==> src/rtl/fetch_ctrl.sv <==
// fetch_ctrl: two-cycle instruction fetch sequencer with redirect, stall and accepted-instruction count.
module fetch_ctrl #(
  parameter logic [31:0] RESET_PC = 32'h0000_0000
) (
  input  logic        clk,
  input  logic        rst,
  output logic        irWrite,
  output logic [31:0] pc,
  output logic        inst_valid,
  input  logic        inst_ready,
  output logic [31:0] inst_pc,
  input  logic        redirect_valid,
  input  logic [31:0] redirect_target,
  output logic        fetch_err,
  output logic [31:0] fetch_count
);
  typedef enum logic [1:0] {IDLE, FETCH, VALID} state_t;
  state_t state, state_n;
  logic accept;
  always_comb begin
    irWrite    = state == FETCH;
    inst_valid = state == VALID;
    accept     = inst_valid && inst_ready && !redirect_valid;
    state_n    = redirect_valid ? FETCH :
                 state == IDLE  ? FETCH :
                 state == FETCH ? VALID :
                 accept         ? FETCH : VALID;
  end
  // redirect outranks acceptance, so a same-cycle handshake never advances pc or the count
  always_ff @(posedge clk) begin
    if (rst) begin
      state       <= IDLE;
      pc          <= RESET_PC;
      inst_pc     <= RESET_PC;
      fetch_count <= '0;
      fetch_err   <= 1'b0;
    end else begin
      state     <= state_n;
      fetch_err <= redirect_valid && |redirect_target[1:0];
      if (state == FETCH) inst_pc <= pc;
      if (redirect_valid) pc <= {redirect_target[31:2], 2'b00};
      else if (accept) pc <= pc + 32'd4;
      if (accept) fetch_count <= fetch_count + 32'd1;
    end
  end
endmodule

==> config.mk <==
export PLATFORM = asap7
export DESIGN_NAME = fetch_ctrl
export DESIGN_NICKNAME = d
export VERILOG_FILES = /design/src/rtl/fetch_ctrl.sv
export SDC_FILE = /design/constraint.sdc
export NUM_CORES = 1
export LEC_CHECK = 0
export BUFFER_PORTS_ARGS = -buffer_cell BUFx2_ASAP7_75t_R
export CAP_MARGIN = 20
export CORE_UTILIZATION = 25
export CORNER = TC
export CTS_BUF_LIST = BUFx4_ASAP7_75t_R BUFx8_ASAP7_75t_R BUFx16f_ASAP7_75t_R
export CTS_CLUSTER_DIAMETER = 50
export DETAILED_ROUTE_END_ITERATION = 16
export GPL_TIMING_DRIVEN = 0
export PLACE_DENSITY = 0.41
export SLEW_MARGIN = 20
export SYNTH_ARGS = -nofsm -noshare
export SYNTH_HDL_FRONTEND = slang
export SYNTH_SLANG_ARGS = --single-unit
export TNS_END_PERCENT = 30
==> constraint.sdc <==
# times in ps, capacitances in fF
create_clock -name clk -period 376 [get_ports clk]
set_input_delay 37.6 -clock clk [delete_from_list [all_inputs] [get_ports clk]]
set_output_delay 37.6 -clock clk [all_outputs]
set_load 5 [all_outputs]
# After elaboration in Yosys (flattened, before gate mapping)
# Cells that the tools add are included.
[word_totals]
reg_bits = 99
in_bits = 36
out_inout_bits = 99
wordCells = 26
[op_classes]
n_addsub = 2
eq_ne = 2
n_mux = 6
reduce_logical = 9
[ops]
columns = ["op", "n"]
rows = [
  ["32-bit two-way mux", 2],
  ["32-bit by 1-bit adder with 32-bit output (second input constant)", 1],
  ["32-bit by 3-bit adder with 32-bit output (second input constant)", 1],
  ["2-bit two-way mux", 2],
  ["2-bit OR reduction", 2],
  ["1-bit logical AND", 3],
  ["3-bit OR reduction", 1],
  ["2-bit by 1-bit equality test with 1-bit output (second input constant)", 1],
  ["2-bit equality test (second input constant)", 1],
  ["2-bit logical NOT", 1],
  ["1-bit two-way mux", 2],
  ["2-bit nonzero test", 1],
  ["1-bit logical NOT", 1],
]

# Depth between registers and ports, before layout
# Gate-level depths: netlist of the first run.
[logic_depth]
word_depth = 7
mapped_depth = 7
mapped_depth_nobuf = 5

# Least setup slack after synthesis of the first run
# No wires, ideal clock.
[synth_path]
path_kind = "register to register"
startpoint = "register fetch_count[16]"
endpoint = "register fetch_count[23]"
setup_time_ps = 17.2
arrival_time_ps = 277.6
t_required_ps = 358.8
path_slack_ps = 81.1
stages_incl_launch_ff = 6
period_less_slack_ps = 294.9
cell_sequence = "DFFHQNx1 -> OR5x1 -> OR5x1 -> OR4x1 -> XNOR2x2 -> AND2x2"
[synth_via]
elab_chain_len = 1
[synth_rtl]
columns = ["element", "line_no", "rtl"]
rows = [
  ["from (decl)", "15", "output logic [31:0] fetch_count"],
  ["from (signal assigned)", "43", "if (accept) fetch_count <= fetch_count + 32'd1;"],
  ["32-bit by 1-bit adder with 32-bit output", "43", ""],
]
# No other way between the ends.
# A chain may end at the register's enable or synchronous reset.

# Worst setup path in the final report of the first run
[layout_path]
startpoint = "register state[0]"
endpoint = "output irWrite"
[layout_via]
elab_chain_len = 1
[layout_rtl]
columns = ["element", "line_no", "rtl"]
rows = [
  ["from (decl)", "18", "state_t state, state_n;"],
  ["from (signal assigned)", "38", "state <= state_n;"],
  ["2-bit by 1-bit equality test with 1-bit output", "21", "irWrite = state == FETCH;"],
  ["to (decl)", "7", "output logic irWrite,"],
]
# No other way between the ends.

==> results.py, run 1 <==
metrics = {
    "timing": {
        "tns_ps": 0,
        "fin_skew_ps": 6.20,
        "layout_worst_path_cycle_share_pct": 94.8,
        "rsz0062_at_grt": "false",
        "slew_viol_final": 0,
        "finalSetupViolCount": 0,
        "hold_violations": 0,
        "min_period_ps": 357,
        "relSlewSlack_pct": 74.8,
        "tightestPinTransition_ps": 80.5,
        "max_freq_ghz": 2.80,
        "setup_ws_ps": 19.4,
    },
    "cells_and_area": {
        "drive_gt1_share_pct": 41.8,
        "nFillCells": 1425,
        "final-seq-area_sq_um": 27.7,
        "final_common_cell": "BUFx2",
        "fin_util_pct": 30.8,
        "multi_input_area_sq_um": 38.3,
        "n_antenna_cell": 0,
        "syn2layout_area_growth_pct": 21.7,
        "fin_nets": 786,
        "mostFrequentLayoutCells": "BUFx2 (175), INVx1 (100), DFFHQNx1 (95)",
    },
    "setup_path": {
        "critPathKind": "register to primary output",
        "path_cells": "INVx2, NAND2x1, INVx1, BUFx2, BUFx2",
        "path_max_fanout": 10,
        "critPathRequiredTime_ps": 338,
        "crit_family": "buffers and inverters",
        "slowest_stage": "DFFHQNx1",
        "critPathBufInv": 4,
        "cp-end-kind": "primary output",
        "cp_common_cell": "BUFx2",
        "startpoint_type": "register",
        "critPathMaxStageDelay_ps": 77,
        "worstPathArrival_ps": 319,
    },
    "pwr": {
        "p_total_w": 0.000648,
        "p_per_area_mw_per_mm2": 7260,
        "leakage_nw": 80.3,
        "peakVddDrop_mv": 2.40,
    },
    "placement": {
        "gp_congestion": 0.564,
        "portBuffers": 130,
        "pre_cts_ws_ps": 46.2,
        "dp_hpwl_um": 1690,
    },
    "route": {
        "wl_per_cell_um": 2.49,
        "wirelength_um": 2190,
        "detail-route-antenna-nets": 0,
        "route.m3.wl_um": 1020,
        "vias": 6050,
        "drtPass1Iterations": 4,
        "wirelength_m2_um": 939,
        "wl_m4_um": 171,
        "viasPerCell": 6.88,
        "first_iter_violations": 162,
        "drcViolationCount": 0,
    },
    "cts": {
        "clk_latency_ps": 70,
        "cts_buffers": 9,
        "cts_max_path_buffers": 2,
        "cts_root_buffer": "BUFx4",
        "clk_pin_slew_ps": 30,
        "cts_hold_buf": 9,
        "cts_tree": "done",
        "cts-resized-gates": 0,
        "post-cts-setup-buffers": 0,
        "h-tree-depth": 3,
        "clock_sinks": 95,
    },
    "yosys": {
        "yosysTopAreaCell": "DFFHQNx1",
        "ys_seq_area_share_pct": 37.8,
        "synth-seq-cells": 95,
        "yosysUniqueCellTypes": 33,
        "syn_area_per_cell_sq_um": 0.123,
        "synth_ff_type": "DFFHQNx1",
        "synth.area.top_cells": "DFFHQNx1 (38%), OR3x1 (6.1%), INVx1 (6.0%)",
        "syn-instance-count": 596,
        "yosys_warnings": 1,
        "yosys.area.top_type_share_pct": 37.8,
        "synth_area_sq_um": 73.4,
        "synthArstFlopShare_pct": 0,
    },
    "floorplan": {
        "initial_core_util_pct": 25.3,
        "fp-row-count": 63,
        "core_area_sq_um": 290,
        "die_h_um": 19.1,
        "die_x_um": 19.1,
        "ioPinCount": 135,
        "dieArea_sq_um": 366,
    },
    "grt": {
        "grt_max_degree": 16,
        "grt_pass1_wl_um": 3180,
        "gr-total-overflow": 0,
        "grt_util_all_layers_pct": 7.11,
        "grt_pass1_vias": 5609,
    },
    "status": {
        "outcome": "complete, no violations",
    },
    "job": {
        "maxCapViolCount": 0,
    },
    "min_path": {
        "min_path_type": "input pin to register",
    },
}
-- path summary, 6_finish.rpt --
check	start	slack (ps)	end	cells after the start
hold reg to reg	fetch_count[27]$_SDFFE_PP0P_	69	fetch_count[27]$_SDFFE_PP0P_	2
hold / removal	redirect_target[31]	4	pc[31]$_SDFFE_PP0P_	3
setup / recovery	state[0]$_SDFF_PP0_	19	irWrite	5
setup reg to reg	state[0]$_SDFF_PP0_	49	fetch_count[31]$_SDFFE_PP0P_	6
-- flip-flops by register name, indices dropped and copies added, names as in the netlist --
register,flops
inst_pc,30
pc,30
state,2
fetch_err,1
fetch_count,32
-- metal layers --
metal / track usage (%) / part of all wire, %
M2: 16.6 / 43
M3: 13.9 / 47
M4: 2.49 / 7.8
M5: 1.67 / 2.7
M6: 0 / 0
M7: 0 / 0
-- cell type report --
class                           instances  share of cell area, %
Multi-Input combinational cell        360                   42.9
Sequential cell                        95                   31.0
Timing Repair Buffer                  140                   11.4
Inverter                              101                   4.96
Tap cell                              126                   4.12
Buffer                                 39                   3.25
Clock buffer                           12                   1.86
Clock inverter                          3                  0.278
Tie cell                                4                  0.196
-- Yosys cell counts (all sizes together) (2+ instances only) --
library cell  count
AO31              2
AND3             20
AO32             13
OA211            35
INV             101
OR2              18
AO21             21
OR3              52
OA21              9
NAND2            14
OR4              32
AND4              5
AND5              4
AO22             12
NOR3              3
AOI21             7
NOR2             18
XNOR2            27
BUF              39
AND2             33
AO221             2
OR5              17
OAI21            13
DFFHQN           95
-- power by group --
group	internal (W)	switching (W)
clock	0.0000878	0.000110
sequential	0.000315	0.00000971
combinational	0.0000523	0.0000738
-- worst reg2reg max path, stage delays in order, from the launching register on --
cell,delay (ps)
DFFHQNx1,77
INVx2,29
OR4x1,58
BUFx3,39
OR5x1,58
OR4x1,44
NAND2x1,12
-- per-stage QoR --
stage | area, sq um | instances | hold WS [ps]
floorplan | 73.5 | 599 | 43.9
global placement | 86.6 | 855 | 61.7
detailed placement | 86.6 | 855 | 62.4
CTS | 89.2 | 879 | 1.72
global route | 89.3 | 880 | 0.604
finish | 89.3 | 880 | 4.26
-- cells by family after synthesis --
group	share of synthesized area, %
buffers and inverters	10.0
other	0.0596
flip-flops	37.8
AND/OR/NAND/NOR	27.9
AO/OA/AOI/OAI	18.2
XOR/XNOR	6.04
Power figures use the tool's default switching activity.
==> run 2: changes to the inputs <==
Clock period 376 ps to 420 ps, I/O delays scaled along.
==> run 2 against run 1 <==
Effect of this change:
- global-route usage unchanged
- design area about the same
- critical path depth unchanged
- via count down 0.12%
==> results.py, run 2 (synthesis gave the netlist of run 1 again) <==
metrics = {
    "status": {
        "outcome": "complete, no violations",
    },
    "cts": {
        "cts-resized-gates": 0,
        "post-cts-setup-buffers": 0,
        "cts_tree": "done",
        "clk_latency_ps": 70,
        "clock_sinks": 95,
        "cts_max_path_buffers": 2,
        "h-tree-depth": 3,
        "clk_pin_slew_ps": 30,
        "cts_root_buffer": "BUFx4",
        "cts_hold_buf": 9,
        "cts_buffers": 9,
    },
    "route": {
        "drcViolationCount": 0,
        "wl_m4_um": 166,
        "wirelength_um": 2190,
        "vias": 6043,
        "first_iter_violations": 160,
        "detail-route-antenna-nets": 0,
        "wirelength_m2_um": 941,
        "highest_layer": "M5",
        "viasPerCell": 6.87,
        "drtPass1Iterations": 4,
        "route.m3.wl_um": 1020,
        "wl_per_cell_um": 2.49,
    },
    "placement": {
        "gp_congestion": 0.564,
        "dp.cells": 855,
        "dp_hpwl_um": 1690,
        "portBuffers": 130,
    },
    "setup_path": {
        "startpoint_type": "register",
        "worstReg2RegStart": "state[0]$_SDFF_PP0_",
        "cp-end-kind": "primary output",
        "critPathRequiredTime_ps": 378,
        "r2r_end": "fetch_count[31]$_SDFFE_PP0P_",
        "critPathKind": "register to primary output",
        "path_max_fanout": 10,
        "worstPathArrival_ps": 319,
        "reg2reg_slack_ps": 93,
        "reg2regPathDepth": 6,
    },
    "min_path": {
        "min_path_type": "input pin to register",
        "hold_depth": 3,
        "worstHoldStart": "redirect_target[31]",
        "min_to": "pc[31]$_SDFFE_PP0P_",
    },
    "grt": {
        "gr-total-overflow": 0,
        "grt_pass1_wl_um": 3180,
        "grt_util_all_layers_pct": 7.11,
        "grt_max_degree": 16,
        "grt_pass1_vias": 5609,
    },
    "timing": {
        "tns_ps": 0,
        "rsz0062_at_grt": "false",
        "layout_worst_path_cycle_share_pct": 85.9,
        "min_period_ps": 361,
        "finalSetupViolCount": 0,
        "fin_skew_ps": 6.30,
        "hold_violations": 0,
        "relSlewSlack_pct": 74.7,
        "max_freq_ghz": 2.77,
        "tightestPinTransition_ps": 80.8,
        "slew_viol_final": 0,
    },
    "floorplan": {
        "core_area_sq_um": 290,
        "die_x_um": 19.1,
        "dieArea_sq_um": 366,
        "ioPinCount": 135,
        "fp-row-count": 63,
        "initial_core_util_pct": 25.3,
        "die_h_um": 19.1,
    },
    "job": {
        "maxCapViolCount": 0,
    },
    "cells_and_area": {
        "drive_gt1_share_pct": 41.7,
        "mostFrequentLayoutCells": "BUFx2 (174), INVx1 (100), DFFHQNx1 (95)",
        "regMostFlops": "fetch_count",
        "nFillCells": 1425,
        "fin_util_pct": 30.7,
        "instances_no_fill": 879,
        "n_antenna_cell": 0,
        "fin_nets": 785,
        "syn2layout_area_growth_pct": 21.6,
        "largest_reg_flops": 32,
        "final_common_cell": "BUFx2",
        "top_regs": "fetch_count x32, inst_pc x30, pc x30",
    },
    "pwr": {
        "peakVddDrop_mv": 2.14,
        "leakage_nw": 80.3,
        "p_per_area_mw_per_mm2": 6510,
    },
}
==> run 2: cell count changes in the layout (fill, tap and decap cells not counted), sizes merged <==
cell  change
BUF       -1
==> run 2: area by class of cell <==
cell class | count | area (sq um) | share of cell area [%]
tap | 126 | 3.67 | 4.12
tie | 4 | 0.175 | 0.196
buffer | 39 | 2.90 | 3.25
timing repair buffer | 139 | 10.1 | 11.4
sequential | 95 | 27.7 | 31.1
clock inverter | 3 | 0.248 | 0.278
clock buffer | 12 | 1.66 | 1.86
inverter | 101 | 4.43 | 4.97
multi-input combinational | 360 | 38.3 | 42.9
==> run 2: critical path: stages (launching register included) <==
cell,delay (ps)
DFFHQNx1,77
INVx2,28
NAND2x1,31
INVx1,36
BUFx2,42
BUFx2,34
==> run 2: report_power, final <==
part | switching, W | internal (W)
Clock | 0.0000986 | 0.0000786
Sequential | 0.00000869 | 0.000282
Combinational | 0.0000660 | 0.0000467
==> run 2: how the worst max path moves through the flow <==
stage	startpoint	to	slack, ps
2_1_floorplan	fetch_count[16]$_SDFFE_PP0P_	fetch_count[23]$_SDFFE_PP0P_	125
3_3_place_gp	state[0]$_SDFF_PP0_	fetch_count[31]$_SDFFE_PP0P_	97
3_5_place_dp	state[0]$_SDFF_PP0_	fetch_count[31]$_SDFFE_PP0P_	90
4_1_cts	state[0]$_SDFF_PP0_	irWrite	56
5_1_grt	state[0]$_SDFF_PP0_	irWrite	42
6_report	state[0]$_SDFF_PP0_	irWrite	59
==> run 2: per-layer routing <==
| metal | track usage [%] | vias to the layer above |
|---|---|---|
| M7 | 0 | - |
| M6 | 0 | 0 |
| M5 | 1.67 | 0 |
| M4 | 2.49 | 84 |
| M3 | 13.9 | 315 |
| M2 | 16.6 | 3295 |
| M1 | - | 2349 |
==> run 2: per-stage QoR <==
step | total power, W | hold slack, ps | instance area (sq um) | setup slack [ps]
3_5_place_dp | 0.000414 | 66.8 | 86.6 | 90.2
5_1_grt | 0.000597 | 4.07 | 89.2 | 42.3
6_report | 0.000580 | 8.68 | 89.2 | 59.0
3_3_place_gp | 0.000414 | 66.1 | 86.6 | 97.4
4_1_cts | 0.000585 | 6.12 | 89.2 | 55.8
2_1_floorplan | 0.000381 | 48.3 | 73.5 | 125
==> run 3: changes to the inputs <==
Settings changed: BUFFER_PORTS_ARGS -buffer_cell BUFx2_ASAP7_75t_R to default, DONT_BUFFER_PORTS from default to 1, MAX_ROUTING_LAYER from default to M5, PLACE_DENSITY 0.41 to 0.37.
==> run 3 against run 2 <==
Effect of this change:
- die area stayed put
- largest cell class unchanged
- register-to-register slack worse by 4 ps
- cell count is 11% lower
- largest power group unchanged
- first-iteration DRC count is 49% lower
==> results.py, run 3 (synthesis gave the netlist of run 1 again) <==
metrics = {
    "min_path": {
        "min_path_type": "input pin to register",
    },
    "cells_and_area": {
        "mostFrequentLayoutCells": "INVx1 (100), DFFHQNx1 (95), BUFx2 (73)",
        "final_common_cell": "INVx1",
        "fin_nets": 684,
        "syn2layout_area_growth_pct": 11.2,
        "instances_no_fill": 778,
        "largest_reg_flops": 32,
        "drive_gt1_share_pct": 32.7,
        "nFillCells": 1376,
        "top_regs": "fetch_count x32, inst_pc x30, pc x30",
        "n_antenna_cell": 0,
        "regMostFlops": "fetch_count",
    },
    "timing": {
        "layout_worst_path_cycle_share_pct": 81.1,
        "tns_ps": 0,
        "fin_skew_ps": 5.87,
        "tightestPinTransition_ps": 88.0,
        "slew_viol_final": 0,
        "hold_violations": 0,
        "max_freq_ghz": 2.94,
        "hold_ws_ps": 6.37,
        "rsz0062_at_grt": "false",
        "relSlewSlack_pct": 72.5,
        "min_period_ps": 341,
        "finalSetupViolCount": 0,
    },
    "cts": {
        "clk_latency_ps": 68,
        "cts_max_path_buffers": 2,
        "clk_pin_slew_ps": 31,
        "cts_buffers": 9,
        "cts_tree": "done",
        "cts_root_buffer": "BUFx4",
        "clock_sinks": 95,
        "h-tree-depth": 3,
        "post-cts-setup-buffers": 0,
    },
    "grt": {
        "grt_pass1_vias": 5275,
        "grt_max_degree": 15,
        "grt_util_all_layers_pct": 9.11,
        "gr-total-overflow": 0,
        "grt_pass1_wl_um": 3070,
    },
    "setup_path": {
        "slowest_stage": "DFFHQNx1",
        "worstSetupEndpoint": "irWrite",
        "crit_family": "buffers and inverters",
        "startpoint": "state[0]$_SDFF_PP0_",
        "reg2reg_slack_ps": 88,
        "path_cells": "INVx2, NAND2x1, INVx1, BUFx2",
        "critPathMaxStageDelay_ps": 73,
        "cp.depth": 4,
        "critPathBufInv": 3,
        "critPathRequiredTime_ps": 378,
        "cp-end-kind": "primary output",
        "startpoint_type": "register",
        "worstReg2RegStart": "state[0]$_SDFF_PP0_",
        "critPathKind": "register to primary output",
        "r2r_end": "fetch_count[31]$_SDFFE_PP0P_",
        "worstPathArrival_ps": 299,
        "path_max_fanout": 10,
        "reg2regPathDepth": 6,
    },
    "route": {
        "wl_per_cell_um": 2.75,
        "wirelength_um": 2140,
        "detail-route-antenna-nets": 0,
        "vias": 5584,
        "drtPass1Iterations": 4,
        "drcViolationCount": 0,
        "first_iter_violations": 81,
        "viasPerCell": 7.18,
    },
    "pwr": {
        "p_total_w": 0.000549,
        "clockPowerShare_pct": 29.3,
        "leakage_nw": 69.2,
        "switching_share_pct": 30.2,
        "internal_power_w": 0.000383,
        "p_comb_share_pct": 17.8,
        "peakVddDrop_mv": 1.54,
        "power_switching_w": 0.000166,
        "p_seq_share_pct": 52.9,
        "p_per_area_mw_per_mm2": 6730,
    },
    "floorplan": {
        "ioPinCount": 135,
        "core_area_sq_um": 290,
        "dieArea_sq_um": 366,
        "die_h_um": 19.1,
        "fp-row-count": 63,
        "initial_core_util_pct": 25.3,
        "die_x_um": 19.1,
    },
    "placement": {
        "dp.cells": 725,
        "gp_congestion": 0.598,
        "dp_hpwl_um": 1640,
        "portBuffers": 0,
    },
    "job": {
        "maxCapViolCount": 0,
    },
    "status": {
        "outcome": "complete, no violations",
    },
}
[run 3: metrics by stage]
stage	instance area [sq um]	util, %	setup WS (ps)
after floorplan	73.5	-	125
after global placement	77.2	26.6	93.0
after detailed placement	77.2	26.6	92.7
after CTS	81.4	28.1	73.9
after global routing	81.6	28.1	61.1
final	81.6	28.1	79.3
[run 3: power groups by stage]
| stage | registers (W) | logic [W] | clock network [W] |
|---|---|---|---|
| floorplan | 0.000301 | 0.0000805 | 0 |
| global placement | 0.000302 | 0.0000913 | 0 |
| detailed placement | 0.000302 | 0.0000919 | 0 |
| CTS | 0.000290 | 0.0000987 | 0.000165 |
| global route | 0.000291 | 0.000103 | 0.000172 |
| finish | 0.000290 | 0.0000976 | 0.000161 |
[run 3: worst min path at each step]
stage,start,end,slack (ps),depth (start not counted)
detailed placement,redirect_target[9],pc[9]$_SDFFE_PP0P_,50,2
CTS,redirect_target[5],pc[5]$_SDFFE_PP0P_,0.9,3
floorplan,redirect_target[9],pc[9]$_SDFFE_PP0P_,48,2
global placement,redirect_target[9],pc[9]$_SDFFE_PP0P_,49,2
global route,redirect_target[8],pc[8]$_SDFFE_PP0P_,1,3
finish,rst,pc[9]$_SDFFE_PP0P_,6,2
[run 3: cell type report]
| type | instances | area (sq um) | share of cell area, % |
|---|---|---|---|
| Tap cell | 126 | 3.67 | 4.50 |
| Timing Repair Buffer | 38 | 2.77 | 3.40 |
| Sequential cell | 95 | 27.7 | 34.0 |
| Multi-Input combinational cell | 360 | 38.3 | 46.9 |
| Buffer | 39 | 2.90 | 3.56 |
| Tie cell | 4 | 0.175 | 0.214 |
| Inverter | 101 | 4.43 | 5.43 |
| Clock buffer | 12 | 1.44 | 1.77 |
| Clock inverter | 3 | 0.204 | 0.250 |
[run 3: per-layer routing]
layer	vias up	routed length (um)	track usage, %
M3	297	997	14.1
M4	97	163	2.50
M5	0	105	2.20
M6	0	0	-
M2	3041	875	15.3
M7	-	0	-
M1	2149	-	-
[run 3: worst reg2reg max path, stage delays in order (launching register included)]
cell and delay [ps]:
DFFHQNx1 75, INVx2 29, OR4x1 62, BUFx3 40, OR5x1 57, OR4x1 44, NAND2x1 12
[run 3: what timing repair did]
item                      4_1_cts  5_1_grt
gates resized for setup         0        0
hold endpoints to repair       26        2
hold buffers                   36        2
